The PDK used here is ASAP7 with modified .lib files: the timing, capacitance and power values were changed, while the .lef, .gds and wire RC files are unchanged. All results below are for the modified .lib, and differ from what the original PDK gives.

--- config.mk ---
export PLATFORM = asap7
export DESIGN_NAME = instruction_fetch_unit
export DESIGN_NICKNAME = d
export VERILOG_FILES = /design/src/rtl/cpu_pkg.sv /design/src/rtl/pc_next_logic.sv /design/src/rtl/instruction_fetch_unit.sv
export SDC_FILE = /design/constraint.sdc
export NUM_CORES = 1
export LEC_CHECK = 0
export ABC_CLOCK_PERIOD_IN_PS = 560
export BC_NLDM_LIB_FILES = /design/modified/asap7sc7p5t_AO_RVT_FF_nldm_211120.lib /design/modified/asap7sc7p5t_INVBUF_RVT_FF_nldm_220122.lib /design/modified/asap7sc7p5t_OA_RVT_FF_nldm_211120.lib /design/modified/asap7sc7p5t_SIMPLE_RVT_FF_nldm_211120.lib /design/modified/asap7sc7p5t_SEQ_RVT_FF_nldm_220123.lib
export BUFFER_PORTS_ARGS = -buffer_cell BUFx2_ASAP7_75t_R
export CAP_MARGIN = 30
export CORE_MARGIN = 0.5
export CORE_UTILIZATION = 55
export CORNER = BC
export CTS_CLUSTER_DIAMETER = 50
export DETAILED_ROUTE_END_ITERATION = 12
export PLACE_DENSITY = 0.82
export SLEW_MARGIN = 20
export SYNTH_ARGS = -nofsm -noshare
export SYNTH_HDL_FRONTEND = slang
export SYNTH_SLANG_ARGS = --single-unit
--- constraint.sdc ---
# times in ps, capacitances in fF
create_clock -name clk -period 560 [get_ports clk]
set_input_delay 28 -clock clk [delete_from_list [all_inputs] [get_ports clk]]
set_output_delay 28 -clock clk [all_outputs]
set_load 1 [all_outputs]
--- src/rtl/cpu_pkg.sv ---
// Shared fetch-stage types and constants: datapath widths, default halt encoding,
// fetch FSM states and the next-PC source selector.
package cpu_pkg;

   localparam int INSTR_W = 16;
   localparam int ADDR_W  = 16;

   localparam logic [INSTR_W-1:0] DEFAULT_HALT_WORD = 16'hFFFF;

   typedef enum logic [0:0] {
      RUN  = 1'b0,
      HALT = 1'b1
   } fetch_state_t;

   typedef enum logic [2:0] {
      PC_HOLD   = 3'd0,
      PC_SEQ    = 3'd1,
      PC_JUMP   = 3'd2,
      PC_BRANCH = 3'd3,
      PC_RESET  = 3'd4
   } pc_sel_t;

endpackage

--- src/rtl/pc_next_logic.sv ---
// Combinational next-PC selection: hold, sequential +2, absolute jump,
// PC-relative branch from the fetched instruction's address, or restart.
module pc_next_logic
   import cpu_pkg::*;
#(
   parameter logic [ADDR_W-1:0] RESET_PC = 16'h0000
) (
   input  logic [ADDR_W-1:0] pc,
   input  logic [ADDR_W-1:0] instr_pc,
   input  logic [ADDR_W-1:0] jump_target,
   input  logic [7:0]        branch_offset,
   input  pc_sel_t           sel,
   output logic [ADDR_W-1:0] pc_next
);

   logic [ADDR_W-1:0] branch_disp_s;

   // Word offset sign-extended and scaled to bytes; the add wraps modulo 2^16.
   assign branch_disp_s = {{7{branch_offset[7]}}, branch_offset, 1'b0};

   // Next-PC multiplexer
   always_comb begin
      pc_next = pc;
      case (sel)
         PC_HOLD:   pc_next = pc;
         PC_SEQ:    pc_next = pc + 16'd2;
         PC_JUMP:   pc_next = jump_target & 16'hFFFE;
         PC_BRANCH: pc_next = instr_pc + 16'd2 + branch_disp_s;
         PC_RESET:  pc_next = RESET_PC & 16'hFFFE;
         default:   pc_next = pc;
      endcase
   end

endmodule

--- src/rtl/instruction_fetch_unit.sv ---
// Fetch stage: owns the PC, presents it to the instruction memory and captures
// the returned word into the decode-facing fetch register, with RUN/HALT control.
module instruction_fetch_unit
   import cpu_pkg::*;
#(
   parameter logic [ADDR_W-1:0]  RESET_PC  = 16'h0000,
   parameter logic [INSTR_W-1:0] HALT_WORD = DEFAULT_HALT_WORD
) (
   input  logic               clk,
   input  logic               rst_n,
   input  logic               start,
   input  logic               stall,
   input  logic               jump,
   input  logic [ADDR_W-1:0]  jump_target,
   input  logic               branch_taken,
   input  logic [7:0]         branch_offset,
   output logic [ADDR_W-1:0]  imem_addr,
   input  logic [INSTR_W-1:0] imem_rdata,
   output logic [INSTR_W-1:0] instr,
   output logic [ADDR_W-1:0]  instr_pc,
   output logic               instr_valid,
   output logic               halted
);

   fetch_state_t       state_r;
   fetch_state_t       state_next_s;
   logic [ADDR_W-1:0]  pc_r;
   logic [ADDR_W-1:0]  pc_next_s;
   logic [INSTR_W-1:0] instr_r;
   logic [ADDR_W-1:0]  instr_pc_r;
   logic               instr_valid_r;
   pc_sel_t            pc_sel_s;
   logic               capture_s;
   logic               valid_next_s;
   logic               halt_seen_s;

   // A captured halt word, presented for its one valid cycle, retires fetch on the next edge.
   assign halt_seen_s = instr_valid_r && (instr_r == HALT_WORD);

   // FSM state register
   always_ff @(posedge clk or negedge rst_n) begin
      if (!rst_n) begin
         state_r <= HALT;
      end else begin
         state_r <= state_next_s;
      end
   end

   // FSM next-state logic
   always_comb begin
      state_next_s = state_r;
      case (state_r)
         HALT: begin
            if (start) begin
               state_next_s = RUN;
            end else begin
               state_next_s = HALT;
            end
         end
         RUN: begin
            if (start) begin
               state_next_s = RUN;
            end else if (halt_seen_s) begin
               state_next_s = HALT;
            end else begin
               state_next_s = RUN;
            end
         end
         default: state_next_s = HALT;
      endcase
   end

   // FSM outputs: PC source, fetch capture and validity; redirects act only on a valid instruction
   always_comb begin
      pc_sel_s     = PC_HOLD;
      capture_s    = 1'b0;
      valid_next_s = instr_valid_r;
      case (state_r)
         HALT: begin
            valid_next_s = 1'b0;
            if (start) begin
               pc_sel_s = PC_RESET;
            end else begin
               pc_sel_s = PC_HOLD;
            end
         end
         RUN: begin
            if (start) begin
               pc_sel_s     = PC_RESET;
               valid_next_s = 1'b0;
            end else if (halt_seen_s) begin
               pc_sel_s     = PC_HOLD;
               valid_next_s = 1'b0;
            end else if (jump && instr_valid_r) begin
               pc_sel_s     = PC_JUMP;
               valid_next_s = 1'b0;
            end else if (branch_taken && instr_valid_r) begin
               pc_sel_s     = PC_BRANCH;
               valid_next_s = 1'b0;
            end else if (stall) begin
               pc_sel_s     = PC_HOLD;
               valid_next_s = instr_valid_r;
            end else begin
               pc_sel_s     = PC_SEQ;
               capture_s    = 1'b1;
               valid_next_s = 1'b1;
            end
         end
         default: begin
            pc_sel_s     = PC_HOLD;
            valid_next_s = 1'b0;
         end
      endcase
   end

   pc_next_logic #(
      .RESET_PC (RESET_PC)
   ) u_pc_next (
      .pc            (pc_r),
      .instr_pc      (instr_pc_r),
      .jump_target   (jump_target),
      .branch_offset (branch_offset),
      .sel           (pc_sel_s),
      .pc_next       (pc_next_s)
   );

   // PC and fetch register
   always_ff @(posedge clk or negedge rst_n) begin
      if (!rst_n) begin
         pc_r          <= RESET_PC & 16'hFFFE;
         instr_r       <= 16'h0000;
         instr_pc_r    <= 16'h0000;
         instr_valid_r <= 1'b0;
      end else begin
         pc_r          <= pc_next_s;
         instr_valid_r <= valid_next_s;
         if (capture_s) begin
            instr_r    <= imem_rdata;
            instr_pc_r <= pc_r;
         end else begin
            instr_r    <= instr_r;
            instr_pc_r <= instr_pc_r;
         end
      end
   end

   assign imem_addr   = pc_r;
   assign instr       = instr_r;
   assign instr_pc    = instr_pc_r;
   assign instr_valid = instr_valid_r;
   assign halted      = (state_r == HALT);

endmodule
--- asap7_excerpts/config.mk ---
# From asap7/config.mk (excerpt)
# The design's config.mk overrides what is set with ?=.
export DONT_USE_CELLS          = *x1p*_ASAP7* *xp*_ASAP7*
export DONT_USE_CELLS          += SDF* ICG*
export IO_PLACER_H             ?= M4
export IO_PLACER_V             ?= M5
export MIN_ROUTING_LAYER       ?= M2
export MIN_CLK_ROUTING_LAYER   ?= M4
export MAX_ROUTING_LAYER       ?= M7
--- asap7_excerpts/tech.lef ---
# From asap7/lef/asap7_tech_1x_201209.lef (excerpt)
LAYER M1
  TYPE ROUTING ;
  DIRECTION VERTICAL ;
  PITCH 0.036 ;
  WIDTH 0.018 ;
END M1
LAYER M2
  TYPE ROUTING ;
  DIRECTION HORIZONTAL ;
  WIDTH 0.018 ;
  PITCH 0.045 0.036 ;
END M2
LAYER M3
  TYPE ROUTING ;
  DIRECTION VERTICAL ;
  PITCH 0.036 ;
  WIDTH 0.018 ;
END M3
LAYER M4
  TYPE ROUTING ;
  DIRECTION HORIZONTAL ;
  PITCH 0.048 ;
  WIDTH 0.024 ;
END M4
LAYER M5
  TYPE ROUTING ;
  DIRECTION VERTICAL ;
  PITCH 0.048 ;
  WIDTH 0.024 ;
END M5
LAYER M6
  TYPE ROUTING ;
  DIRECTION HORIZONTAL ;
  PITCH 0.064 ;
  WIDTH 0.032 ;
END M6
LAYER M7
  TYPE ROUTING ;
  DIRECTION VERTICAL ;
  PITCH 0.064 ;
  WIDTH 0.032 ;
  TYPE ROUTING ;
  DIRECTION VERTICAL ;
END M7
# From asap7/lef/asap7sc7p5t_28_R_1x_220121a.lef (excerpt)
SITE asap7sc7p5t
  CLASS CORE ;
  SIZE 0.054 BY 0.270 ;
END asap7sc7p5t
--- asap7_excerpts/setRC.tcl ---
# From asap7/setRC.tcl (excerpt)
# Resistance in kohm and capacitance in fF, per um of wire. Final timing uses extracted values instead.
set_layer_rc -layer M2 -resistance 4.62311E-02 -capacitance 1.84542E-01
set_layer_rc -layer M3 -resistance 3.63251E-02 -capacitance 1.53955E-01
set_layer_rc -layer M4 -resistance 2.03083E-02 -capacitance 1.89434E-01
set_layer_rc -layer M5 -resistance 1.93005E-02 -capacitance 1.71593E-01
set_layer_rc -layer M6 -resistance 1.18619E-02 -capacitance 1.76146E-01
set_layer_rc -layer M7 -resistance 1.25311E-02 -capacitance 1.47030E-01
set_wire_rc -signal -resistance 3.23151E-02 -capacitance 1.73323E-01
set_wire_rc -clock -resistance 5.13971E-02 -capacitance 1.44549E-01
--- asap7_excerpts/modified/cells.lib ---
/* modified .lib (not the original values) */
/* Excerpt of the modified library that the flow read. Cells: for some kinds of gate, the type with
   the most instances after synthesis (run 1). Some cells of the worst setup path after layout (run
   1) are included. Some of that path's arcs have their delay table, with only the index points near
   the path's slews and loads. Of an arc's conditions, only those that set its delay on the path are
   kept. The other tables are samples, cut to their first index points. Units and nominal
   conditions, the same in each file, are given once. Other cells, attributes and tables are
   omitted. */
/* /design/modified/asap7sc7p5t_AO_RVT_FF_nldm_211120.lib (modified) */
library (asap7sc7p5t_AO_RVT_FF_nldm_211120) {
  delay_model : table_lookup;
  capacitive_load_unit (1,ff);
  leakage_power_unit : "1pW";
  time_unit : "1ps";
  voltage_unit : "1V";
  input_threshold_pct_fall : 50;
  input_threshold_pct_rise : 50;
  nom_voltage : 0.77;
  output_threshold_pct_fall : 50;
  output_threshold_pct_rise : 50;
  slew_lower_threshold_pct_fall : 10;
  slew_lower_threshold_pct_rise : 10;
  slew_upper_threshold_pct_fall : 90;
  slew_upper_threshold_pct_rise : 90;
  lu_table_template (delay_template_7x7_x1) {
    variable_1 : input_net_transition;
    variable_2 : total_output_net_capacitance;
  }
  cell (AO21x1_ASAP7_75t_R) {
    area : 0.08748;
    leakage_power () {
      value : 91.8569;
    }
    pin (Y) {
      direction : output;
      function : "(A1 * A2) + (B)";
    }
    pin (A1) {
      direction : input;
      capacitance : 0.601408;
    }
    pin (A2) {
      direction : input;
      capacitance : 0.615148;
    }
    pin (B) {
      direction : input;
      capacitance : 0.615429;
    }
  }
  cell (AOI21x1_ASAP7_75t_R) {
    area : 0.11664;
    pin (Y) {
      direction : output;
      function : "(!A1 * !B) + (!A2 * !B)";
      timing () {
        related_pin : "A1";
        timing_sense : negative_unate;
        timing_type : combinational;
        cell_rise (delay_template_7x7_x1) {
          index_1 ("10, 20");
          index_2 ("0.36, 0.72, 1.44");
          values ( \
            "6.90835, 8.06032, 10.0689", \
            "8.19471, 9.52115, 11.8893" \
          );
        }
      }
    }
    pin (A1) {
      direction : input;
      capacitance : 1.2026;
    }
    pin (A2) {
      direction : input;
      capacitance : 1.05708;
    }
    pin (B) {
      direction : input;
      capacitance : 1.20437;
    }
  }
}
/* /design/modified/asap7sc7p5t_INVBUF_RVT_FF_nldm_220122.lib (modified) */
library (asap7sc7p5t_INVBUF_RVT_FF_nldm_211120) {
  lu_table_template (delay_template_7x7_x1) {
    variable_1 : input_net_transition;
    variable_2 : total_output_net_capacitance;
  }
  cell (BUFx2_ASAP7_75t_R) {
    area : 0.0729;
    leakage_power () {
      value : 101.765;
    }
    pin (Y) {
      direction : output;
      function : "A";
      timing () {
        related_pin : "A";
        timing_sense : positive_unate;
        timing_type : combinational;
        cell_rise (delay_template_7x7_x1) {
          index_1 ("5, 10");
          index_2 ("1.44, 2.88");
          values ( \
            "7.6998, 9.08748", \
            "8.625, 10.0091" \
          );
        }
      }
    }
    pin (A) {
      direction : input;
      capacitance : 0.438552;
    }
  }
  cell (INVx1_ASAP7_75t_R) {
    area : 0.04374;
    leakage_power () {
      value : 37.8348;
    }
    pin (Y) {
      direction : output;
      function : "!A";
      timing () {
        related_pin : "A";
        timing_sense : negative_unate;
        timing_type : combinational;
        cell_fall (delay_template_7x7_x1) {
          index_1 ("5, 10, 20");
          index_2 ("2.88, 5.76");
          values ( \
            "7.68619, 12.9554", \
            "8.98206, 14.1999", \
            "11.3435, 16.7869" \
          );
        }
      }
    }
    pin (A) {
      direction : input;
      capacitance : 0.60167;
    }
  }
}
/* /design/modified/asap7sc7p5t_OA_RVT_FF_nldm_211120.lib (modified) */
library (asap7sc7p5t_OA_RVT_FF_nldm_211120) {
  lu_table_template (delay_template_7x7_x1) {
    variable_1 : input_net_transition;
    variable_2 : total_output_net_capacitance;
  }
  power_lut_template (power_template_7x7_x1) {
    variable_1 : input_transition_time;
    variable_2 : total_output_net_capacitance;
  }
  cell (OA21x2_ASAP7_75t_R) {
    area : 0.10206;
    leakage_power () {
      value : 92.3465;
    }
    pin (Y) {
      direction : output;
      function : "(A1 * B) + (A2 * B)";
      timing () {
        related_pin : "A1";
        timing_sense : positive_unate;
        timing_type : combinational;
        cell_fall (delay_template_7x7_x1) {
          index_1 ("40, 80");
          index_2 ("1.44, 2.88");
          values ( \
            "18.5101, 20.5015", \
            "22.6283, 24.7269" \
          );
        }
      }
      internal_power () {
        related_pin : "B";
        when : "(!A1 * A2)";
        rise_power (power_template_7x7_x1) {
          index_1 ("5, 10");
          index_2 ("1.44, 2.88, 5.76");
          values ( \
            "0.174669, 0.182752, 0.19176", \
            "0.169923, 0.17747, 0.186956" \
          );
        }
      }
    }
    pin (A1) {
      direction : input;
      capacitance : 0.451401;
    }
    pin (A2) {
      direction : input;
      capacitance : 0.473398;
    }
    pin (B) {
      direction : input;
      capacitance : 0.464514;
    }
  }
}
/* /design/modified/asap7sc7p5t_SIMPLE_RVT_FF_nldm_211120.lib (modified) */
library (asap7sc7p5t_SIMPLE_RVT_FF_nldm_250407) {
  lu_table_template (delay_template_7x7) {
    variable_1 : input_net_transition;
    variable_2 : total_output_net_capacitance;
  }
  power_lut_template (power_template_7x7) {
    variable_1 : input_transition_time;
    variable_2 : total_output_net_capacitance;
  }
  cell (AND2x2_ASAP7_75t_R) {
    area : 0.08748;
    cell_leakage_power : 63.9726;
    leakage_power () {
      value : 63.9726;
    }
    pin (Y) {
      direction : output;
      function : "(A * B)";
      timing () {
        related_pin : "A";
        timing_sense : positive_unate;
        timing_type : combinational;
        cell_rise (delay_template_7x7) {
          index_1 ("5, 10");
          index_2 ("1.44, 2.88, 5.76");
          values ( \
            "8.50268, 9.9586, 12.4701", \
            "9.07021, 10.5247, 13.0329" \
          );
        }
      }
    }
    pin (A) {
      direction : input;
      capacitance : 0.503319;
    }
    pin (B) {
      direction : input;
      capacitance : 0.51354;
    }
  }
  cell (FAx1_ASAP7_75t_R) {
    area : 0.20412;
    cell_leakage_power : 93.0752;
    leakage_power () {
      value : 93.0752;
    }
    pin (CON) {
      direction : output;
      function : "(!A * !B) + (!A * !CI) + (!B * !CI)";
    }
    pin (SN) {
      direction : output;
      function : "(A * B * !CI) + (A * !B * CI) + (!A * B * CI) + (!A * !B * !CI)";
      timing () {
        related_pin : "CON";
        timing_sense : negative_unate;
        timing_type : combinational_fall;
        when : "(A * B * !CI)";
        cell_fall (delay_template_7x7) {
          index_1 ("20, 40, 80");
          index_2 ("2.88, 5.76");
          values ( \
            "17.5158, 25.9672", \
            "22.5433, 31.9749", \
            "28.9446, 41.468" \
          );
        }
      }
    }
    pin (A) {
      direction : input;
      capacitance : 1.57333;
    }
    pin (B) {
      direction : input;
      capacitance : 1.72632;
    }
    pin (CI) {
      direction : input;
      capacitance : 1.27149;
    }
  }
  cell (NAND2x1_ASAP7_75t_R) {
    area : 0.08748;
    cell_leakage_power : 59.1485;
    leakage_power () {
      value : 59.1485;
    }
    pin (Y) {
      direction : output;
      function : "(!A) + (!B)";
      timing () {
        related_pin : "A";
        timing_sense : negative_unate;
        timing_type : combinational;
        cell_rise (delay_template_7x7) {
          index_1 ("5, 10, 20");
          index_2 ("0.72, 1.44");
          values ( \
            "4.80806, 6.04946", \
            "5.82427, 7.07308", \
            "7.62247, 9.10836" \
          );
        }
      }
    }
    pin (A) {
      direction : input;
      capacitance : 0.895553;
    }
    pin (B) {
      direction : input;
      capacitance : 0.896856;
    }
  }
  cell (NOR2x1_ASAP7_75t_R) {
    area : 0.08748;
    cell_leakage_power : 48.6253;
    leakage_power () {
      value : 48.6253;
    }
    pin (Y) {
      direction : output;
      function : "(!A * !B)";
      timing () {
        related_pin : "A";
        timing_sense : negative_unate;
        timing_type : combinational;
        cell_rise (delay_template_7x7) {
          index_1 ("5, 10, 20");
          index_2 ("0.72, 1.44");
          values ( \
            "4.87375, 6.23068", \
            "5.74918, 7.14942", \
            "6.87701, 8.54648" \
          );
        }
      }
    }
    pin (A) {
      direction : input;
      capacitance : 1.07855;
    }
    pin (B) {
      direction : input;
      capacitance : 1.09315;
    }
  }
  cell (OR3x1_ASAP7_75t_R) {
    area : 0.08748;
    cell_leakage_power : 82.2716;
    leakage_power () {
      value : 82.2716;
    }
    pin (Y) {
      direction : output;
      function : "(A) + (B) + (C)";
      timing () {
        related_pin : "A";
        timing_sense : positive_unate;
        timing_type : combinational;
        cell_rise (delay_template_7x7) {
          index_1 ("5, 10, 20");
          index_2 ("0.72, 1.44");
          values ( \
            "7.28944, 8.80825", \
            "8.31631, 9.83704", \
            "9.71893, 11.2616" \
          );
        }
      }
    }
    pin (A) {
      direction : input;
      capacitance : 0.529493;
    }
    pin (B) {
      direction : input;
      capacitance : 0.496681;
    }
    pin (C) {
      direction : input;
      capacitance : 0.523477;
    }
  }
  cell (TIEHIx1_ASAP7_75t_R) {
    area : 0.04374;
    cell_leakage_power : 0.778361;
    leakage_power () {
      value : 0.778361;
    }
    pin (H) {
      direction : output;
      function : "1";
    }
  }
  cell (XNOR2x2_ASAP7_75t_R) {
    area : 0.16038;
    cell_leakage_power : 135.841;
    leakage_power () {
      value : 135.841;
    }
    pin (Y) {
      direction : output;
      function : "(A * B) + (!A * !B)";
      timing () {
        related_pin : "A";
        timing_sense : non_unate;
        timing_type : combinational;
        cell_rise (delay_template_7x7) {
          index_1 ("5, 10, 20");
          index_2 ("1.44, 2.88, 5.76");
          values ( \
            "18.0397, 20.0123, 23.5539", \
            "19.0449, 21.0222, 24.5603", \
            "20.8042, 22.779, 26.3262" \
          );
        }
      }
      internal_power () {
        related_pin : "B";
        rise_power (power_template_7x7) {
          index_1 ("5, 10");
          index_2 ("1.44, 2.88, 5.76");
          values ( \
            "0.832819, 0.845962, 0.857116", \
            "0.824863, 0.83722, 0.849056" \
          );
        }
      }
    }
    pin (A) {
      direction : input;
      capacitance : 0.76839;
    }
    pin (B) {
      direction : input;
      capacitance : 0.720181;
    }
  }
}
/* /design/modified/asap7sc7p5t_SEQ_RVT_FF_nldm_220123.lib (modified) */
library (asap7sc7p5t_SEQ_RVT_FF_nldm_220123) {
  lu_table_template (delay_template_7x7) {
    variable_1 : input_net_transition;
    variable_2 : total_output_net_capacitance;
  }
  power_lut_template (passive_power_template_7x1) {
    variable_1 : input_transition_time;
  }
  cell (DFFASRHQNx1_ASAP7_75t_R) {
    area : 0.37908;
    leakage_power () {
      value : 261.219;
    }
    pin (QN) {
      direction : output;
      function : "IQN";
      timing () {
        related_pin : "CLK";
        timing_sense : non_unate;
        timing_type : rising_edge;
        cell_rise (delay_template_7x7) {
          index_1 ("5, 10, 20");
          index_2 ("2.88, 5.76");
          values ( \
            "31.4877, 38.0687", \
            "32.5267, 39.1064", \
            "34.3679, 40.9497" \
          );
        }
      }
    }
    pin (CLK) {
      direction : input;
      capacitance : 0.377364;
      internal_power () {
        when : "(!D * !RESETN * !SETN * !QN)";
        rise_power (passive_power_template_7x1) {
          index_1 ("5, 10, 20");
          values ( \
            "0.297705, 0.293397, 0.289225" \
          );
        }
      }
    }
    pin (D) {
      direction : input;
      capacitance : 0.467572;
    }
    pin (RESETN) {
      direction : input;
      capacitance : 0.602182;
    }
    pin (SETN) {
      direction : input;
      capacitance : 0.873345;
    }
    ff (IQN,IQNN) {
      clear : "!SETN";
      clocked_on : "CLK";
      next_state : "!D";
      preset : "!RESETN";
    }
  }
}
Results with the modified .lib:
---- Use of the excerpt's cells after synthesis (run 1) ----
cells by type
  cell type                      number  area of all instances (µm²)
  INVx1                          64      2.799
  DFFASRHQNx1                    50      18.954
  OA21x2                         37      3.776
  AND2x2                         36      3.149
  AO21x1                         36      3.149
  OR3x1                          35      3.062
  BUFx2                          25      1.822
  XNOR2x2                        23      3.689
  NAND2x1                        20      1.750
  NOR2x1                         13      1.137
  AOI21x1                        6       0.700
  FAx1                           2       0.408
  TIEHIx1                        1       0.044
  types not in the excerpt (23)  104     13.166
  all cells                      452     57.606

---- Worst setup path after layout (run 1), arc by arc ----
With extracted wires. A load is pins plus wire; the timer also models wire resistance, so a delay can differ from the table's value at that load.
start of the path
  path kind ............................... flip-flop to flip-flop
  clock arrival at the launching flip-flop .. 22.9 ps
arc by arc
  cell type    timing arc  transitions   wire delay to the input (ps)  slew at the input (ps)  load (fF)  arc delay (ps)
  DFFASRHQNx1  CLK -> QN   rise -> rise  0.0                           17.3                    3.05       34.2
  INVx1        A -> Y      rise -> fall  0.1                           19.5                    4.72       14.6
  FAx1         B -> CON    fall -> rise  0.2                           21.9                    5.01       39.2
  FAx1         CON -> SN   rise -> fall  0.0                           67.5                    3.34       28.7
  OA21x2       A1 -> Y     fall -> fall  0.4                           64.3                    0.75       20.0
  AO21x1       B -> Y      fall -> fall  0.1                           5.9                     3.66       22.8
  AO32x1       A2 -> Y     fall -> fall  0.6                           22.2                    3.44       31.7
  AO21x1       B -> Y      fall -> fall  0.6                           22.9                    1.96       22.2
  AOI21x1      A1 -> Y     fall -> rise  0.2                           13.6                    0.57       8.1
  OA211x2      B -> Y      rise -> rise  0.1                           12.9                    0.51       15.4
at the end point
  data arrival time ....................... 261.8 ps
  data required time ...................... 573.7 ps
  slack ................................... 311.9 ps

Results with the modified .lib:
==> out/results.ini, run 1 <==
[floorplan]
rows = 37
initial_core_util_pct = 56.8
fp.dieW_um = 11.2
die_h_um = 11.2
num_io_pins = 96
coreArea_um2 = 101
dieArea_um2 = 126

[clock_tree]
cts_root_buf = BUFx2
cts_sinks = 50
ctsResizeCount = 0
htreeDepth = 2
post-cts-setup-buffers = 0
clkTransAtPathRegs_ps = 17
cts_tree = done
cts_buffers = 5
clock_path_buffers = 2
clock_latency_ps = 23
cts_hold_buf = 0

[grt]
grt_pass1_wl_mm = 2.01
grt_max_degree = 51
grt-ovfl-total = 0
grt_pass1_vias = 4444
grtUsageTotal_pct = 12.4

[critical_path]
worst-path-buf-inv = 1
cp.arrival_ps = 262
crit-reg2reg-launch = instr_pc[7]
r2r_end = imem_addr[10]
cp_cell_sequence = INVx1, FAx1, OA21x2, AO21x1, AO32x1, AO21x1, AOI21x1, OA211x2
end_kind = register
max_stage_delay_ps = 68
cp_common_cell = AO21x1
crit_path_max_fanout = 6
r2r_slack_ps = 312
crit_type = reg -> reg
cp.required_ps = 574
crit_family = compound AO/OA/AOI/OAI gates
critPathLaunchType = register
r2r_cells = 8
crit_path_top_delay_cell = FAx1

[routing]
drc = 0
ant_nets = 0
first_pass_iters = 4
via_per_inst = 7.30
totalWireLength_mm = 1.25
wl_m2_um = 419
wl_m3_um = 633
wl_m4_um = 155
vias = 4742
wl_per_cell_um = 1.93
drtIter0Drc = 78

[sta]
fin_crit_sh_pct = 44.3
max_slew_margin_pct = 67.3
finClkSkew_ps = 2.31
hold_violations = 0
period_minus_slack_ps = 248
setup_viol = 0
final-max-slew-violation-count = 0
fin_ws_ps = 312
tns_ps = 0
rsz0062_at_grt = false
worst_slew_pin_slew_ps = 104
whs_ps = 16.9
fmax_mhz = 4030

[power]
power.density_nw_per_um2 = 6370
p_total_mw = 0.429
vdd_drop_max_uv = 2380
p_leak_nw = 36.7
power_frac_seq_pct = 35.2
pwr-share-clk_pct = 11.0
intPower_mw = 0.249
p_comb_share_pct = 53.8
switching_share_pct = 41.9
p_sw_mw = 0.180

[layout]
stdcell_count = 650
diodes = 0
nNetsFinal = 624
fin_util_pct = 66.4
drive_above_1_share_pct = 39.8
area_growth_syn_to_layout_pct = 17.0
fillers = 590
final_area_um2 = 67.4

[placement]
routabilityCongestion = 0.565
dpl_cell_area_um2 = 66.8
dp_slack_ps = 319
port_buffers = 94
placed_cells = 643
place_hpwl_um = 943

[synthesis]
synthXorXnorAreaFrac_pct = 8.71
async_reset_ff_share_pct = 100
synth-compound-area-share_pct = 26.9
ys_top_cells_by_area = DFFASRHQNx1 33%, OA21x2 6.6%, XNOR2x2 6.4%
netlist.area_leader.share_pct = 32.9
ys_ff_latch = 50
synth_area_um2 = 57.6
netlist_instances = 452
synth_comb_area_leader = compound AO/OA/AOI/OAI gates
synth_cell_type_count = 36
syn_avg_cell_area_um2 = 0.127
synthAdderAreaFrac_pct = 0.936
synthFlopType = DFFASRHQNx1
yosys-top-cells-count = 64 x INVx1, 50 x DFFASRHQNx1, 37 x OA21x2, 36 x AND2x2, 36 x AO21x1
yosys.cell_count.top_type = INVx1
synth_top_area_cell = DFFASRHQNx1
synth_simple_gate_area_share_pct = 22.3
yosysSeqAreaShare_pct = 32.9
yosys_warnings = 1

[hold_path]
min_to = halted
min_path_type = in -> reg
hold_start = start
hold_path_depth = 3

[job]
maxCapViolCount = 0

[run_status]
status = finished clean

## worst max path at each step
stage,startpoint,end,slack [ps],depth (start not counted)
final,instr_pc[7],imem_addr[10],312,8
after CTS,instr_pc[7],imem_addr[10],316,8
after detailed placement,instr_pc[7],imem_addr[10],319,8
after global placement,instr_pc[7],imem_addr[10],320,8
after global routing,instr_pc[7],imem_addr[10],307,8
after floorplan,instr_pc[7],imem_addr[10],335,9
## sequential cells by signal (all words and copies together), names as in the netlist
name and cells:
imem_addr 16, instr_valid 1, halted 1, instr_pc 16
instr 16
## cell type report
type	count	area [µm²]	area share, %
multi-input cells	311	33.9	50.3
flip-flops and latches	50	19.0	28.1
repair buffers	94	6.85	10.2
well taps	74	2.16	3.20
clock buffers	5	0.365	0.541
clock inverters	2	0.160	0.238
inverters	64	2.80	4.15
tie cells	50	2.19	3.25
## cell usage in the layout, fill, tap and decap left out, types with 7 or more instances in the layout
cell	count
BUFx2	99
INVx1	64
DFFASRHQNx1	50
TIEHIx1	50
OA21x2	37
AND2x2	36
AO21x1	36
OR3x1	35
XNOR2x2	23
NAND2x1	20
NOR2x1	13
AO32x1	13
OR2x2	11
AO221x1	11
AND3x1	9
OR4x1	8
OAI21x1	8
AOI211x1	7
OA211x2	7
## worst reg2reg max path, delay by kind of cell (launching register included)
kind | cells | stage delay, ps
flip-flops | 1 | 34
adder cells (fa/ha/maj) | 1 | 68
buffers and inverters | 1 | 15
AO/OA/AOI/OAI | 6 | 122
## power groups by stage
stage / Combinational, mW / Sequential, mW / Clock (mW)
2_1_floorplan: 0.195 / 0.143 / 0
3_3_place_gp: 0.226 / 0.152 / 0
3_5_place_dp: 0.229 / 0.153 / 0
4_1_cts: 0.230 / 0.151 / 0.0483
5_1_grt: 0.242 / 0.153 / 0.0522
6_report: 0.231 / 0.151 / 0.0473
## layer usage
layer,GRT usage [%],part of all wire (%)
M2,27.7,33
M3,26.2,50
M6,0,0
M4,3.53,12
M5,3.14,3.5
M7,0,0
## logic make-up (layout without fill, tap and decap cells)
group,after synthesis,count (layout)
AO/OA/AOI/OAI,135,135
other,1,50
adder cells (fa/ha/maj),3,3
buffers and inverters,90,165
XOR/XNOR,31,31
flip-flops,50,50
AND/OR/NAND/NOR,142,142
Power figures use the tool's default switching activity.
==> run 2: changes to the inputs <==
- ABC_CLOCK_PERIOD_IN_PS: 560 -> 233
- clock period: 560 -> 233 ps (I/O delays scaled with it)
Results with the modified .lib:
==> out/results.ini, run 2 (synthesized netlist as in run 1, its figures left out) <==
[run_status]
status = complete, but fails checks
violations = negative hold slack

[power]
p_leak_nw = 37.9  ; +3.1%
intPower_mw = 0.642  ; +160%
p_comb_share_pct = 52.7  ; -1.1 points
switching_share_pct = 40.4  ; -1.4 points
p_total_mw = 1.08  ; +150%
pwr-share-clk_pct = 14.2  ; +3.2 points
power.density_nw_per_um2 = 15700  ; +150%
p_sw_mw = 0.436  ; +140%
power_frac_seq_pct = 33.2  ; -2.0 points
vdd_drop_max_uv = 5170  ; +120%

[placement]
routabilityCongestion = 0.583  ; +3.2%
port_buffers = 94  ; unchanged
place_hpwl_um = 963  ; +2.1%
dp_slack_ps = 10.8  ; -308 ps

[routing]
drtIter0Drc = 132  ; +69%
first_pass_iters = 4  ; unchanged
wl_m3_um = 646  ; +2.1%
totalWireLength_mm = 1.26  ; about the same
wl_m4_um = 144  ; -7.1%
via_per_inst = 7.14  ; -2.1%
ant_nets = 0  ; unchanged
wl_m2_um = 424  ; +1.2%
wl_per_cell_um = 1.91  ; -1.1%
drc = 0  ; unchanged
vias = 4698  ; -0.93%

[layout]
most-common-layout-cells = 100 x BUFx2, 64 x INVx1, 50 x DFFASRHQNx1, 50 x TIEHIx1, 37 x OA21x2
area_growth_syn_to_layout_pct = 18.9
layout_commonest_cell = BUFx2
diodes = 0  ; unchanged
drive_above_1_share_pct = 40.6  ; +0.83 points
nNetsFinal = 631  ; +1.1%

[critical_path]
cp.required_ps = 247  ; -327 ps
critPathLaunch = instr_pc[2]
crit-reg2reg-launch = instr_pc[2]
critPathLaunchType = register
crit_path_max_fanout = 5  ; -1
cp.arrival_ps = 241  ; -21 ps
crit_type = reg -> reg
end_kind = register

[floorplan]
num_io_pins = 96  ; unchanged
rows = 37  ; unchanged
fp.dieW_um = 11.2  ; unchanged
initial_core_util_pct = 56.8  ; unchanged
dieArea_um2 = 126  ; unchanged
coreArea_um2 = 101  ; unchanged
die_h_um = 11.2  ; unchanged

[grt]
grtUsageTotal_pct = 12.3  ; -0.12 points
grt_pass1_wl_mm = 2.00  ; -0.50%
grt_max_degree = 51  ; unchanged
grt-ovfl-total = 0  ; unchanged
grt_pass1_vias = 4470  ; +0.59%

[sta]
period_minus_slack_ps = 227  ; -21.5 ps
fin_crit_sh_pct = 97.2  ; +53 points
final-max-slew-violation-count = 0  ; unchanged
hold_violations = 4  ; +4
rsz0062_at_grt = false
whs_ps = -2.57  ; -19.4 ps
tns_ps = 0  ; unchanged
setup_viol = 0  ; unchanged
worst_slew_pin_slew_ps = 89.9  ; -14.6 ps
max_slew_margin_pct = 71.9  ; +4.6 points
fin_ws_ps = 6.41  ; -305 ps
finClkSkew_ps = 3.01  ; +0.702 ps
fmax_mhz = 4410  ; +9.5%

[clock_tree]
clock_latency_ps = 24  ; about the same
htreeDepth = 2  ; unchanged
clkTransAtPathRegs_ps = 18  ; about the same
cts_sinks = 50  ; unchanged
cts_tree = done
cts_buffers = 5  ; unchanged
clock_path_buffers = 2  ; unchanged
post-cts-setup-buffers = 0  ; unchanged
cts_root_buf = BUFx2

[hold_path]
min_path_type = in -> async

[job]
maxCapViolCount = 0  ; unchanged

-- run 2: layout make-up --
type | instances | area (µm²)
tie cells | 50 | 2.19
flip-flops and latches | 50 | 19.0
clock buffers | 7 | 0.860
clock inverters | 1 | 0.102
inverters | 64 | 2.80
well taps | 74 | 2.16
repair buffers | 101 | 7.51
multi-input cells | 311 | 33.9
fillers | 555 | 33.0
-- run 2: power groups by stage --
stage                     combinational [mW]  sequential, mW  clock [mW]
after CTS                              0.565           0.357       0.155
after detailed placement               0.563           0.363           0
final                                  0.568           0.357       0.153
after global routing                   0.594           0.361       0.163
after floorplan                        0.469           0.343           0
after global placement                 0.557           0.361           0
-- run 2: worst max-delay path, stage by stage (launching register included) --
cell and delay, ps:
DFFASRHQNx1 31, XNOR2x2 19, OA21x2 13, FAx1 19, MAJx2 26, OA211x2 17
AO21x1 22, AO32x1 26, AO21x1 20, AOI21x1 8, OA211x2 16
-- run 2: final timing paths --
kind	endpoint	slack [ps]	cells after the start
setup reg to reg	imem_addr[10]	6	10
setup / recovery	imem_addr[10]	6	10
max in group asynchronous	halted	196	1
hold reg to reg	imem_addr[3]	33	1
min in group clk	instr[2]	4	3
hold / removal	instr[12]	-3	1
-- run 2: per-stage QoR --
step	utilization (%)	area [µm²]	hold slack (ps)	cells
4_1_cts	67.5	68.5	1.39	658
5_1_grt	67.5	68.5	1.66	658
6_report	67.5	68.5	-2.57	658
2_1_floorplan	-	59.7	-5.89	501
3_5_place_dp	66.5	67.4	25.6	649
3_3_place_gp	66.5	67.4	25.3	649
-- run 2: routing by layer --
layer | up-vias | share of wire (%) | track usage [%]
M6 | 0 | 0 | 0
M1 | 1760 | - | -
M2 | 2496 | 34 | 27.7
M3 | 379 | 51 | 26.5
M5 | 0 | 3.2 | 3.08
M4 | 63 | 11 | 2.43
M7 | - | 0 | 0
-- run 2: timing repair --
item	4_1_cts	5_1_grt
resized for setup	0	0
endpoints found under the hold margin	1	0
hold buffers	1	0
==> run 3: changes to the inputs <==
- REMOVE_ABC_BUFFERS: not set -> 1
Results with the modified .lib:
==> out/results.ini, run 3 (synthesized netlist as in run 1, its figures left out) <==
[run_status]
status = complete, but fails checks
violations = negative hold slack

[floorplan]
rows = 37  ; unchanged
die_h_um = 11.2  ; unchanged
initial_core_util_pct = 56.8  ; unchanged
num_io_pins = 96  ; unchanged
dieArea_um2 = 126  ; unchanged
coreArea_um2 = 101  ; unchanged
fp.dieW_um = 11.2  ; unchanged

[layout]
most-common-layout-cells = 100 x BUFx2, 64 x INVx1, 50 x DFFASRHQNx1, 50 x TIEHIx1, 37 x OA21x2
diodes = 0  ; unchanged
fin_util_pct = 67.5  ; about the same
area_growth_syn_to_layout_pct = 18.9  ; about the same
drive_above_1_share_pct = 40.7  ; +0.10 points
layout_commonest_cell = BUFx2
nNetsFinal = 632  ; +0.16%

[hold_path]
min_path_type = in -> async

[clock_tree]
cts_sinks = 50  ; unchanged
cts_buffers = 5  ; unchanged
cts_root_buf = BUFx2
clkTransAtPathRegs_ps = 18  ; about the same
htreeDepth = 2  ; unchanged
clock_path_buffers = 2  ; unchanged
cts_tree = done
clock_latency_ps = 24  ; about the same
ctsResizeCount = 0  ; unchanged

[critical_path]
end_kind = register
r2r_end = imem_addr[10]
r2r_slack_ps = 7  ; about the same
crit-reg2reg-launch = instr_pc[2]
crit_type = reg -> reg
crit_path_max_fanout = 5  ; unchanged
critPathLaunchType = register
r2r_cells = 10  ; unchanged
cp.required_ps = 247  ; about the same
cp.arrival_ps = 240  ; about the same

[sta]
max_slew_margin_pct = 72.0  ; +0.076 points
tns_ps = 0  ; unchanged
finClkSkew_ps = 2.89  ; -0.114 ps
rsz0062_at_grt = false
period_minus_slack_ps = 226  ; -0.448 ps
fin_crit_sh_pct = 97.1  ; -0.19 points
fmax_mhz = 4420  ; +0.20%
final-max-slew-violation-count = 0  ; unchanged
whs_ps = -1.14  ; +1.42 ps
worst_slew_pin_slew_ps = 89.7  ; -0.243 ps
hold_violations = 3  ; -1
setup_viol = 0  ; unchanged

[routing]
first_pass_iters = 4  ; unchanged
totalWireLength_mm = 1.28  ; +1.7%
via_per_inst = 7.22  ; +1.2%
drc = 0  ; unchanged
vias = 4761  ; +1.3%
ant_nets = 0  ; unchanged
wl_per_cell_um = 1.94  ; +1.5%
drtIter0Drc = 147  ; +11%

[placement]
routabilityCongestion = 0.566  ; -2.8%
place_hpwl_um = 974  ; +1.1%
port_buffers = 94  ; unchanged

[power]
switching_share_pct = 40.4  ; about the same
p_comb_share_pct = 53.2  ; +0.5 points
vdd_drop_max_uv = 5380  ; +4.0%
intPower_mw = 0.643  ; +0.14%
p_sw_mw = 0.436  ; +0.15%
power_frac_seq_pct = 32.7  ; -0.5 points
power.density_nw_per_um2 = 15800  ; about the same
pwr-share-clk_pct = 14.1  ; about the same
p_leak_nw = 37.9  ; about the same

[grt]
grt_pass1_wl_mm = 2.05  ; +2.6%
grt-ovfl-total = 0  ; unchanged
grt_pass1_vias = 4447  ; -0.51%
globalRoute.busiestLayer = M2
grtUsagem2_pct = 29.1  ; +1.4 points
use_m4_pct = 2.78  ; +0.36 points
grt_max_degree = 51  ; unchanged
m3_usage_pct = 26.1  ; -0.42 points
grtUsageTotal_pct = 12.6  ; +0.29 points

[job]
maxCapViolCount = 0  ; unchanged

[run 3: cell types whose count changed in the layout (fill, tap and decap cells not counted), sizes merged]
cell | before | now
BUF | 108 | 109
[run 3: worst max-delay path, cell delays in order (launching register included)]
cell and delay (ps):
DFFASRHQNx1 31, XNOR2x2 20, OA21x2 13, FAx1 18
MAJx2 26, OA211x2 17, AO21x1 22, AO32x1 26
AO21x1 20, AOI21x1 8, OA211x2 16
[run 3: timing repair]
action | CTS | global route
hold buffers | 0 | 1
hold endpoints to repair | 0 | 1
setup buffers | 0 | 0
[run 3: routing by layer]
layer | wire length [µm] | vias up
M7 | 0 | -
M1 | - | 1763
M6 | 0 | 0
M4 | 161 | 71
M5 | 48 | 0
M3 | 641 | 396
M2 | 424 | 2531
[run 3: power by group through the flow]
stage | sequential (mW) | combinational, mW | clock (mW)
final | 0.353 | 0.574 | 0.152
after global routing | 0.357 | 0.602 | 0.163
after CTS | 0.352 | 0.573 | 0.155
after detailed placement | 0.358 | 0.570 | 0
after global placement | 0.357 | 0.562 | 0
after floorplan | 0.357 | 0.438 | 0
[run 3: cell type report]
cell class,instances,area (µm²)
Multi-Input combinational cell,311,33.9
Clock buffer,7,0.860
Timing Repair Buffer,102,7.54
Inverter,64,2.80
Sequential cell,50,19.0
Tie cell,50,2.19
Clock inverter,1,0.102
Tap cell,74,2.16
Fill cell,581,32.9
[run 3: how the worst max path moves through the flow]
stage | start | to | slack [ps] | depth (start not counted)
floorplan | instr_pc[7] | imem_addr[10] | 14 | 8
global placement | instr_pc[2] | imem_addr[10] | 14 | 10
detailed placement | instr_pc[2] | imem_addr[10] | 11 | 10
CTS | instr_pc[2] | imem_addr[10] | 9 | 10
global route | instr_pc[2] | imem_addr[10] | 2 | 10
finish | instr_pc[2] | imem_addr[10] | 7 | 10
[run 3: stage by stage]
stage / area (µm²) / setup WS [ps] / hold slack (ps) / instances / power, mW
floorplan: 57.8 / 14.4 / -5.89 / 475 / 0.796
global placement: 67.5 / 13.9 / 25.5 / 650 / 0.919
finish: 68.5 / 6.86 / -1.14 / 659 / 1.08
global route: 68.5 / 2.21 / 0.625 / 659 / 1.12
detailed placement: 67.5 / 11.4 / 26.7 / 650 / 0.928
CTS: 68.4 / 8.67 / 0.319 / 658 / 1.08
